==> config.mk <==
export PLATFORM = asap7
export DESIGN_NAME = instr_mem_loadable
export DESIGN_NICKNAME = d
export VERILOG_FILES = /design/src/rtl/instr_mem_pkg.sv /design/src/rtl/instr_mem_loadable_ram.sv /design/src/rtl/instr_mem_loadable.sv
export SDC_FILE = /design/constraint.sdc
export NUM_CORES = 2
export LEC_CHECK = 0
export BUFFER_PORTS_ARGS = -buffer_cell BUFx2_ASAP7_75t_R
export CAP_MARGIN = 20
export CELL_PAD_IN_SITES_DETAIL_PLACEMENT = 1
export CELL_PAD_IN_SITES_GLOBAL_PLACEMENT = 2
export CORE_ASPECT_RATIO = 0.5
export CORE_MARGIN = 1
export CORE_UTILIZATION = 30
export CORNER = BC
export CTS_CLUSTER_SIZE = 28
export DETAILED_ROUTE_END_ITERATION = 8
export MAX_ROUTING_LAYER = M5
export PLACE_DENSITY = 0.67
export SLEW_MARGIN = 20
export SYNTH_ARGS = -nofsm -noshare
export SYNTH_HDL_FRONTEND = slang
export SYNTH_SLANG_ARGS = --single-unit
==> constraint.sdc <==
# times in ps, capacitances in fF
create_clock -name clk -period 300 [get_ports clk]
set_input_delay 15 -clock clk [delete_from_list [all_inputs] [get_ports clk]]
set_output_delay 15 -clock clk [all_outputs]
set_load 2 [all_outputs]
==> src/rtl/instr_mem_pkg.sv <==
// Shared definitions for the loadable instruction memory: HALT encoding and
// the control state enumeration.
package instr_mem_pkg;

    localparam logic [3:0]  OP_HALT       = 4'b1111;
    localparam logic [15:0] HALT_WORD_DEF = {OP_HALT, 12'h000};

    typedef enum logic [1:0] {
        ST_FILL = 2'd0,
        ST_IDLE = 2'd1,
        ST_LOAD = 2'd2
    } state_t;

endpackage

==> src/rtl/instr_mem_loadable_ram.sv <==
// Synchronous RAM: one write port, one registered read port. Contents are
// not reset; the owner rewrites every word after reset.
module instr_ram #(
    parameter int DATA_W = 16,
    parameter int ADDR_W = 8,
    parameter int DEPTH  = 256
) (
    input  logic              clk,
    input  logic              we,
    input  logic [ADDR_W-1:0] waddr,
    input  logic [DATA_W-1:0] wdata,
    input  logic              re,
    input  logic [ADDR_W-1:0] raddr,
    output logic [DATA_W-1:0] rdata
);

    logic [DATA_W-1:0] mem [DEPTH];

    always_ff @(posedge clk) begin
        if (we) begin
            mem[waddr] <= wdata;
        end
        if (re) begin
            rdata <= mem[raddr];
        end
    end

endmodule

==> src/rtl/instr_mem_loadable.sv <==
// Run-time loadable instruction memory: HALT fill after reset, sequential
// load stream, one-cycle-latency fetch port.
//
// Handshakes: a load word transfers on a rising edge where load_valid and
// load_ready are both high; a fetch is accepted on a rising edge where
// fetch_req and fetch_ready are both high, and answers with a one-cycle
// fetch_valid pulse on the following cycle. Ready signals depend on state only.
module instr_mem_loadable
    import instr_mem_pkg::*;
#(
    parameter int                DATA_W    = 16,
    parameter int                ADDR_W    = 8,
    parameter int                DEPTH     = 256,
    parameter logic [DATA_W-1:0] HALT_WORD = DATA_W'(HALT_WORD_DEF)
) (
    input  logic              clk,
    input  logic              rst,
    input  logic              load_start,
    input  logic              load_valid,
    input  logic [DATA_W-1:0] load_data,
    input  logic              load_last,
    output logic              load_ready,
    output logic              load_done,
    output logic              load_full,
    input  logic              fetch_req,
    input  logic [ADDR_W-1:0] fetch_addr,
    output logic              fetch_ready,
    output logic              fetch_valid,
    output logic [DATA_W-1:0] fetch_instr,
    output logic              fetch_err,
    output logic              busy,
    output state_t            state_dbg
);

    localparam logic [ADDR_W-1:0] LAST_ADDR = ADDR_W'(DEPTH - 1);
    localparam logic [ADDR_W:0]   DEPTH_X   = (ADDR_W + 1)'(DEPTH);

    state_t            state, state_n;
    logic [ADDR_W-1:0] fill_ptr, wr_ptr;
    logic              ram_we;
    logic [ADDR_W-1:0] ram_waddr;
    logic [DATA_W-1:0] ram_wdata, ram_rdata;
    logic              load_acc, load_end;
    logic              fetch_acc, fetch_oor;
    logic              sel_halt;

    assign fetch_oor = ({1'b0, fetch_addr} >= DEPTH_X);
    assign fetch_acc = fetch_req & (state == ST_IDLE);
    assign load_acc  = load_valid & (state == ST_LOAD);

    always_comb begin
        state_n   = state;
        ram_we    = 1'b0;
        ram_waddr = fill_ptr;
        ram_wdata = HALT_WORD;
        load_end  = 1'b0;
        case (state)
            ST_FILL: begin
                ram_we = 1'b1;
                if (fill_ptr == LAST_ADDR) begin
                    state_n = ST_IDLE;
                end
            end
            ST_IDLE: begin
                if (load_start) begin
                    state_n = ST_LOAD;
                end
            end
            ST_LOAD: begin
                ram_waddr = wr_ptr;
                ram_wdata = load_data;
                if (load_acc) begin
                    ram_we = 1'b1;
                    if (load_last || (wr_ptr == LAST_ADDR)) begin
                        load_end = 1'b1;
                        state_n  = ST_IDLE;
                    end
                end
            end
            default: state_n = ST_FILL;
        endcase
        // The fill that follows reset rewrites everything, so suppress writes during it.
        if (rst) begin
            ram_we = 1'b0;
        end
    end

    always_ff @(posedge clk) begin
        if (rst) begin
            state       <= ST_FILL;
            fill_ptr    <= '0;
            wr_ptr      <= '0;
            load_done   <= 1'b0;
            load_full   <= 1'b0;
            fetch_valid <= 1'b0;
            fetch_err   <= 1'b0;
            sel_halt    <= 1'b1;
        end else begin
            state <= state_n;
            if (state == ST_FILL) begin
                fill_ptr <= fill_ptr + ADDR_W'(1);
            end
            if ((state == ST_IDLE) && load_start) begin
                wr_ptr <= '0;
            end else if (load_acc) begin
                wr_ptr <= wr_ptr + ADDR_W'(1);
            end
            load_done   <= load_end;
            load_full   <= load_end & ~load_last;
            fetch_valid <= fetch_acc;
            fetch_err   <= fetch_acc & fetch_oor;
            if (fetch_acc) begin
                sel_halt <= fetch_oor;
            end
        end
    end

    // The RAM read register only moves on in-range fetches, so the output
    // holds its value between responses; sel_halt covers reset and misses.
    assign fetch_instr = sel_halt ? HALT_WORD : ram_rdata;
    assign fetch_ready = (state == ST_IDLE);
    assign load_ready  = (state == ST_LOAD);
    assign busy        = (state != ST_IDLE);
    assign state_dbg   = state;

    instr_ram #(
        .DATA_W(DATA_W),
        .ADDR_W(ADDR_W),
        .DEPTH (DEPTH)
    ) u_ram (
        .clk  (clk),
        .we   (ram_we),
        .waddr(ram_waddr),
        .wdata(ram_wdata),
        .re   (fetch_acc & ~fetch_oor),
        .raddr(fetch_addr),
        .rdata(ram_rdata)
    );

endmodule

After elaboration in Yosys (flattened, before gate mapping):

Memories as Yosys holds them, arrays and structs flattened. A register that Yosys moved wholly into a read port is not among the register bits.
Index checks and enable logic that the tools add are counted.

* add/sub/neg operators: 2
* eq/ne operators: 9
* mux-type cells: 16
* bitwise gates (word level): 4
* reductions and logical operators: 5

Operator list (count)
* $mux 16: 2
* $add 8x1->8 const B: 2
* $eq 8x8->1 const B: 2
* $mux 2: 4
* $mux 8: 1
* $mux 1: 7
* $ne 2x2->1 const B: 3
* $pmux 2 s3: 1
* $ne 2x1->1 const B: 2
* $reduce_and 4->1: 1
* $and 1x1->1: 3
* $eq 2x1->1 const B: 1
* $eq 2x2->1 const B: 1
* $logic_not 2->1: 1
* $pmux 1 s2: 1
* $reduce_or 2->1: 1
* $logic_and 1x1->1: 1
* $logic_or 1x1->1: 1
* $not 1->1: 1

* register bits: 22
* bits in writable memories: 4096
* input port bits: 30
* logic and storage cells: 44
* memories: 1

Memory list
* u_ram.mem: depth 256, bits a word 16, rd ports 1, clocked after Yosys merged registers in 1, wr ports 1, line instr_mem_loadable_ram.sv:17 `logic [DATA_W-1:0] mem [DEPTH];`

Depth between registers and ports, before layout:

* word-level depth: 7
* mapped depth: 13
* mapped depth without buffers: 8

Modules after synthesis:

Synthesis repeated with hierarchy kept, for this count alone.

* cells, all modules: 21311
* area, all modules: 2766.832 sq um

Modules (own cells, without submodules)
* instr_ram: times used 1, cells each 21134, area an instance 2746.318 sq um
* instr_mem_loadable: times used 1, cells each 177, area an instance 20.514 sq um

Worst setup path before layout:

Ideal clock, no wire load.

* path kind: reg-to-reg
* from: register state[0], in the netlist state_dbg[0]
* to: memory u_ram.mem[248][0]
* setup time: 15.1 ps
* data arrival time: 267.5 ps
* required time: 284.9 ps
* slack: 17.5 ps
* stages on the path, launching flop included: 12
* path buffers: 4
* clock period less this slack: 282.5 ps
* cell sequence: DFFHQNx1 > INVx1 > BUFx3 > OAI21x1 > NAND2x1 > NOR2x1 > AND2x2 > BUFx2 > BUFx3 > NAND2x2 > BUFx2 > OA21x2

* longest elaborated chain between the ends: 7
* elaborated cells on any way between the ends: 10
* classes of those cells: eq/ne: 1; mux: 7; bitwise: 1; reduce/logical: 1

Ends and longest elaborated chain
* start: declaration: line instr_mem_loadable.sv:38 `state_t state, state_n;`
* start signal: assignment: line instr_mem_loadable.sv:99 `state <= state_n;`
* $eq 2x2->1: line instr_mem_loadable.sv:49, instr_mem_loadable.sv:57
* $and 1x1->1: line instr_mem_loadable.sv:49 `assign load_acc = load_valid & (state == ST_LOAD);`
* $mux 1: line instr_mem_loadable.sv:72 `if (load_acc) begin`
* $pmux 1 s2: line instr_mem_loadable.sv:57 `case (state)`
* $mux 1: line instr_mem_loadable.sv:83 `if (rst) begin`
* $mux 1: line instr_mem_loadable_ram.sv:20 `if (we) begin`
* $mux 1 (implied by the code): line instr_mem_loadable_ram.sv:21 `mem[waddr] <= wdata;`
* end: declaration: line instr_mem_loadable_ram.sv:17

Several ways; a longest one is shown, not always the timed one.

Worst setup path after layout:

* from: register state[1], in the netlist state_dbg[1]
* to: memory u_ram.mem[148][9]

Same word-level chain as after synthesis.

==> reports/qor.txt <==
Most used cell along the critical path = BUFx6f
Final WL = 97.68 mm
H-tree lvl count = 4
Warning count from the yosys run = 1
Slew headroom = 35.52%
Run status = finished with violations
Worst voltage drop across the vdd grid = 0.008880 V
Synthesized netlist cell count = 21630
Total clock buffers created by CTS = 207
Internal power consumption = 33.73 mW
Initial Util = 30.06%
Largest clock skew in the final design = 16.21 ps
Reported net switching power = 9.891 mW
Leakage power = 2388 nW
Clock Power Share = 44.0%
Critical path cell sequence = INVx2, BUFx3, AND3x4, AOI21x1, BUFx6f, BUFx6f, AND2x4, BUFx6f, NAND2x2, BUFx6f, NOR2x2, BUFx12f, AND2x4, AO21x1
DRC Markers = 0
Hpwl dp = 69.36 mm
Final Hold Vio Count = 0
Sequential share of the synthesized area = 42.92%
# nets final = 22490
Pwr per Cell Area = 13930 mW/mm²
M4 Usage GRT = 2.340%
CP Capture Type = flop
Achievable clock frequency = 3035 MHz
Relative contribution of sequential cells to total power = 48.2%
Cell at the root of the clock tree = BUFx24
Post-synthesis area per instance = 0.1299 µm²
Most used cells in the layout excluding fill and tap cells = 4132 x DFFHQNx1, 3119 x NAND2x1, 2727 x AO21x1
M2 Resource Use GR = 28.22%
Slowest-stage cell, CP = DFFHQNx1
Wl on M2 = 40.98 mm
XOR/XNOR Fraction of Synth Area = 0.02855%
Number of buffers and inverters on the critical path = 7
Core Box Area = 0.009344 mm²
Top-level I/O count = 55
Sequential cell area = 0.001206 mm²
Portion of the clock cycle consumed by the worst path in the final layout = 109.8%
Kind of cell with the highest combined delay on the critical path = buffers and inverters
Worst Setup Slack post-DPL = -132.1 ps
Area share of and/or/nand/nor cells after synthesis = 21.43%
Vertical extent of the die = 70.42 µm
Required time worst endpoint = 413 ps
Final weighted congestion in routability-driven placement = 0.6724
Delay of the slowest cell on the worst path = 45 ps
Grt M3 use = 23.26%
Final setup vio count = 3484
Die area = 0.009777 mm²
Setup total negative slack = -36013 ps
Worst hold slack after final layout = 36.18 ps
Chip Width = 138.8 µm
Routed M3 length = 46.81 mm
Max-slew violation count = 0
Vias in the first global route = 182300
Fraction of power consumed by combinational cells = 7.8%
Vias = 211300
Most common cell after layout, fill and taps aside = DFFHQNx1
Min Tclk post-route = 329.5 ps
Routed wl M4 = 8.426 mm
Routed WL per cell = 4.109 µm
Number of fill cells = 49190
Clock insertion delay at the later pin of the skew report = 123 ps
DRT Pass-1 Iters = 5
Port Buffers = 53
Synthesized net count = 21660
Total power of the final layout = 43.62 mW
Count of antenna diodes in the layout = 0
Type of the worst setup path = flop to flop
Area growth, synth to finish = 11.51%
Cell Area, Synth = 0.002809 mm²
Maximum clock path buffer count = 4
Cell Count, Final, Fillers Out = 23770
Transition at the pin with the smallest max-transition slack = 206.3 ps
Count of clock tree sinks = 4134
Via density per instance = 8.888
DRT iter0 DRCs = 4932
Total congestion overflow after global routing = 0
CTS tree = built
Clock transition at path regs = 16 ps
Largest net degree at the start of global routing = 67
Max capacitance violation total = 0
Synth Register Bits = 4134
Site Rows = 253
Data arrival time of the critical path = 442 ps
Adder-cell share of the synthesized area = 0%
Number of distinct library cell variants in the gate-level netlist after synthesis = 42
Fraction of final layout cells with drive strength greater than 1 = 39.30%
Combined area of the multi-input logic cells = 0.001414 mm²
Global router's overall resource usage = 14.72%
Synthesized-area fraction occupied by ao, oa, aoi and oai cells = 28.27%
CP Launch Type = flop
GR peak layer = M2
Main combinational cell family by area after synthesis = compound AO/OA/AOI/OAI gates
Global-route wire length before repair = 132.0 mm
Unrepaired setup endpoints after global routing = true
Worst min path class = flop to flop
Remaining number of nets flagged by the antenna check after routing = 0
CP Max Fanout = 9
Post-route worst setup slack = -29.48 ps
Violated checks = setup timing
Switching Share = 22.67%
Total placed cells including tap cells = 22910
==> power groups by stage <==
stage | clock, mW | combinational (mW) | sequential, mW
global placement | 0 | 3.26 | 21.8
floorplan | 0 | 2.24 | 21.8
CTS | 19.3 | 3.36 | 21.1
finish | 19.2 | 3.41 | 21.0
detailed placement | 0 | 3.27 | 21.8
global route | 19.9 | 3.50 | 21.0
==> timing repair <==
| action | 4_1_cts | 5_1_grt |
|---|---|---|
| gates cloned | 27 | 63 |
| setup buffers | 58 | 96 |
| resized for setup | 270 | 399 |
| endpoints found under the hold margin | 4110 | 0 |
| hold buffers | 246 | 0 |
| endpoints found under the setup margin | 3100 | 3929 |
| pin swaps | 50 | 82 |
==> through the flow <==
stage	utilization, %	area (µm²)
after floorplan	-	2809
after global placement	31.46	2940
after detailed placement	31.46	2940
after CTS	33.15	3097
after global routing	33.52	3132
final	33.52	3132
==> synth_stat cells (all sizes together) <==
master	n	area, µm²
DFFHQN	4134	1205
NAND2	3252	285.4
AO21	2732	239.0
OA21	2446	249.6
BUF	2128	160.7
NOR2	1517	135.1
OA211	1263	147.3
INV	1044	45.71
AND2	857	75.09
OR2	676	59.14
AOI211	325	56.86
OAI21	247	28.81
OR3	240	21.00
OR4	190	19.39
OA33	121	17.64
AO221	113	16.48
AO33	83	12.10
AO32	74	8.631
AND3	72	6.313
AOI21	45	5.249
OA221	39	9.098
AO222	7	1.225
AO22	4	0.5249
XOR2	4	0.6415
AND4	3	0.3062
OAI22	3	0.4374
AO211	2	0.4666
OA222	2	0.3499
OR5	2	0.2333
AOI22	1	0.1458
OA22	1	0.1458
TIELO	1	0.04374
XNOR2	1	0.1604
==> sequential cells by signal, indices dropped and copies added (netlist names) <==
register     count
sel_halt         1
fill_ptr         8
u_ram.mem     4096
wr_ptr           8
load_full        1
fetch_valid      1
load_done        1
state_dbg        2
u_ram.rdata     16
==> area by class of cell <==
class	instances	share of cell area, %
clock buffers	332	3.595
repair buffers	2749	10.05
multi-input cells	14320	45.14
well taps	1143	1.064
inverters	1044	1.469
clock inverters	46	0.1909
tie cells	1	0.001396
flip-flops and latches	4134	38.49
==> worst paths after layout <==
check | start | to | slack (ps) | depth (start not counted)
min | u_ram.mem[49][5] | u_ram.mem[49][5] | 36 | 1
min reg2reg | u_ram.mem[49][5] | u_ram.mem[49][5] | 36 | 1
max | state_dbg[1] | u_ram.mem[148][9] | -29 | 14
max reg2reg | state_dbg[1] | u_ram.mem[148][9] | -29 | 14
==> routing by layer <==
metal	share of wire, %	vias up
M2	42	125600
M4	8.6	742
M6	0	0
M7	0	-
M1	-	74440
M3	48	10470
M5	1.5	0
==> cell families (layout without fill, tap and decap cells) <==
| kind of cell | after synthesis | after routing |
|---|---|---|
| AO/OA/AOI/OAI | 7508 | 7508 |
| AND/OR/NAND/NOR | 6809 | 6809 |
| other | 1 | 1 |
| buffers and inverters | 3172 | 4171 |
| XOR/XNOR | 5 | 5 |
| flip-flops | 4134 | 4134 |
Note: power is estimated with default switching activity, not from simulation.
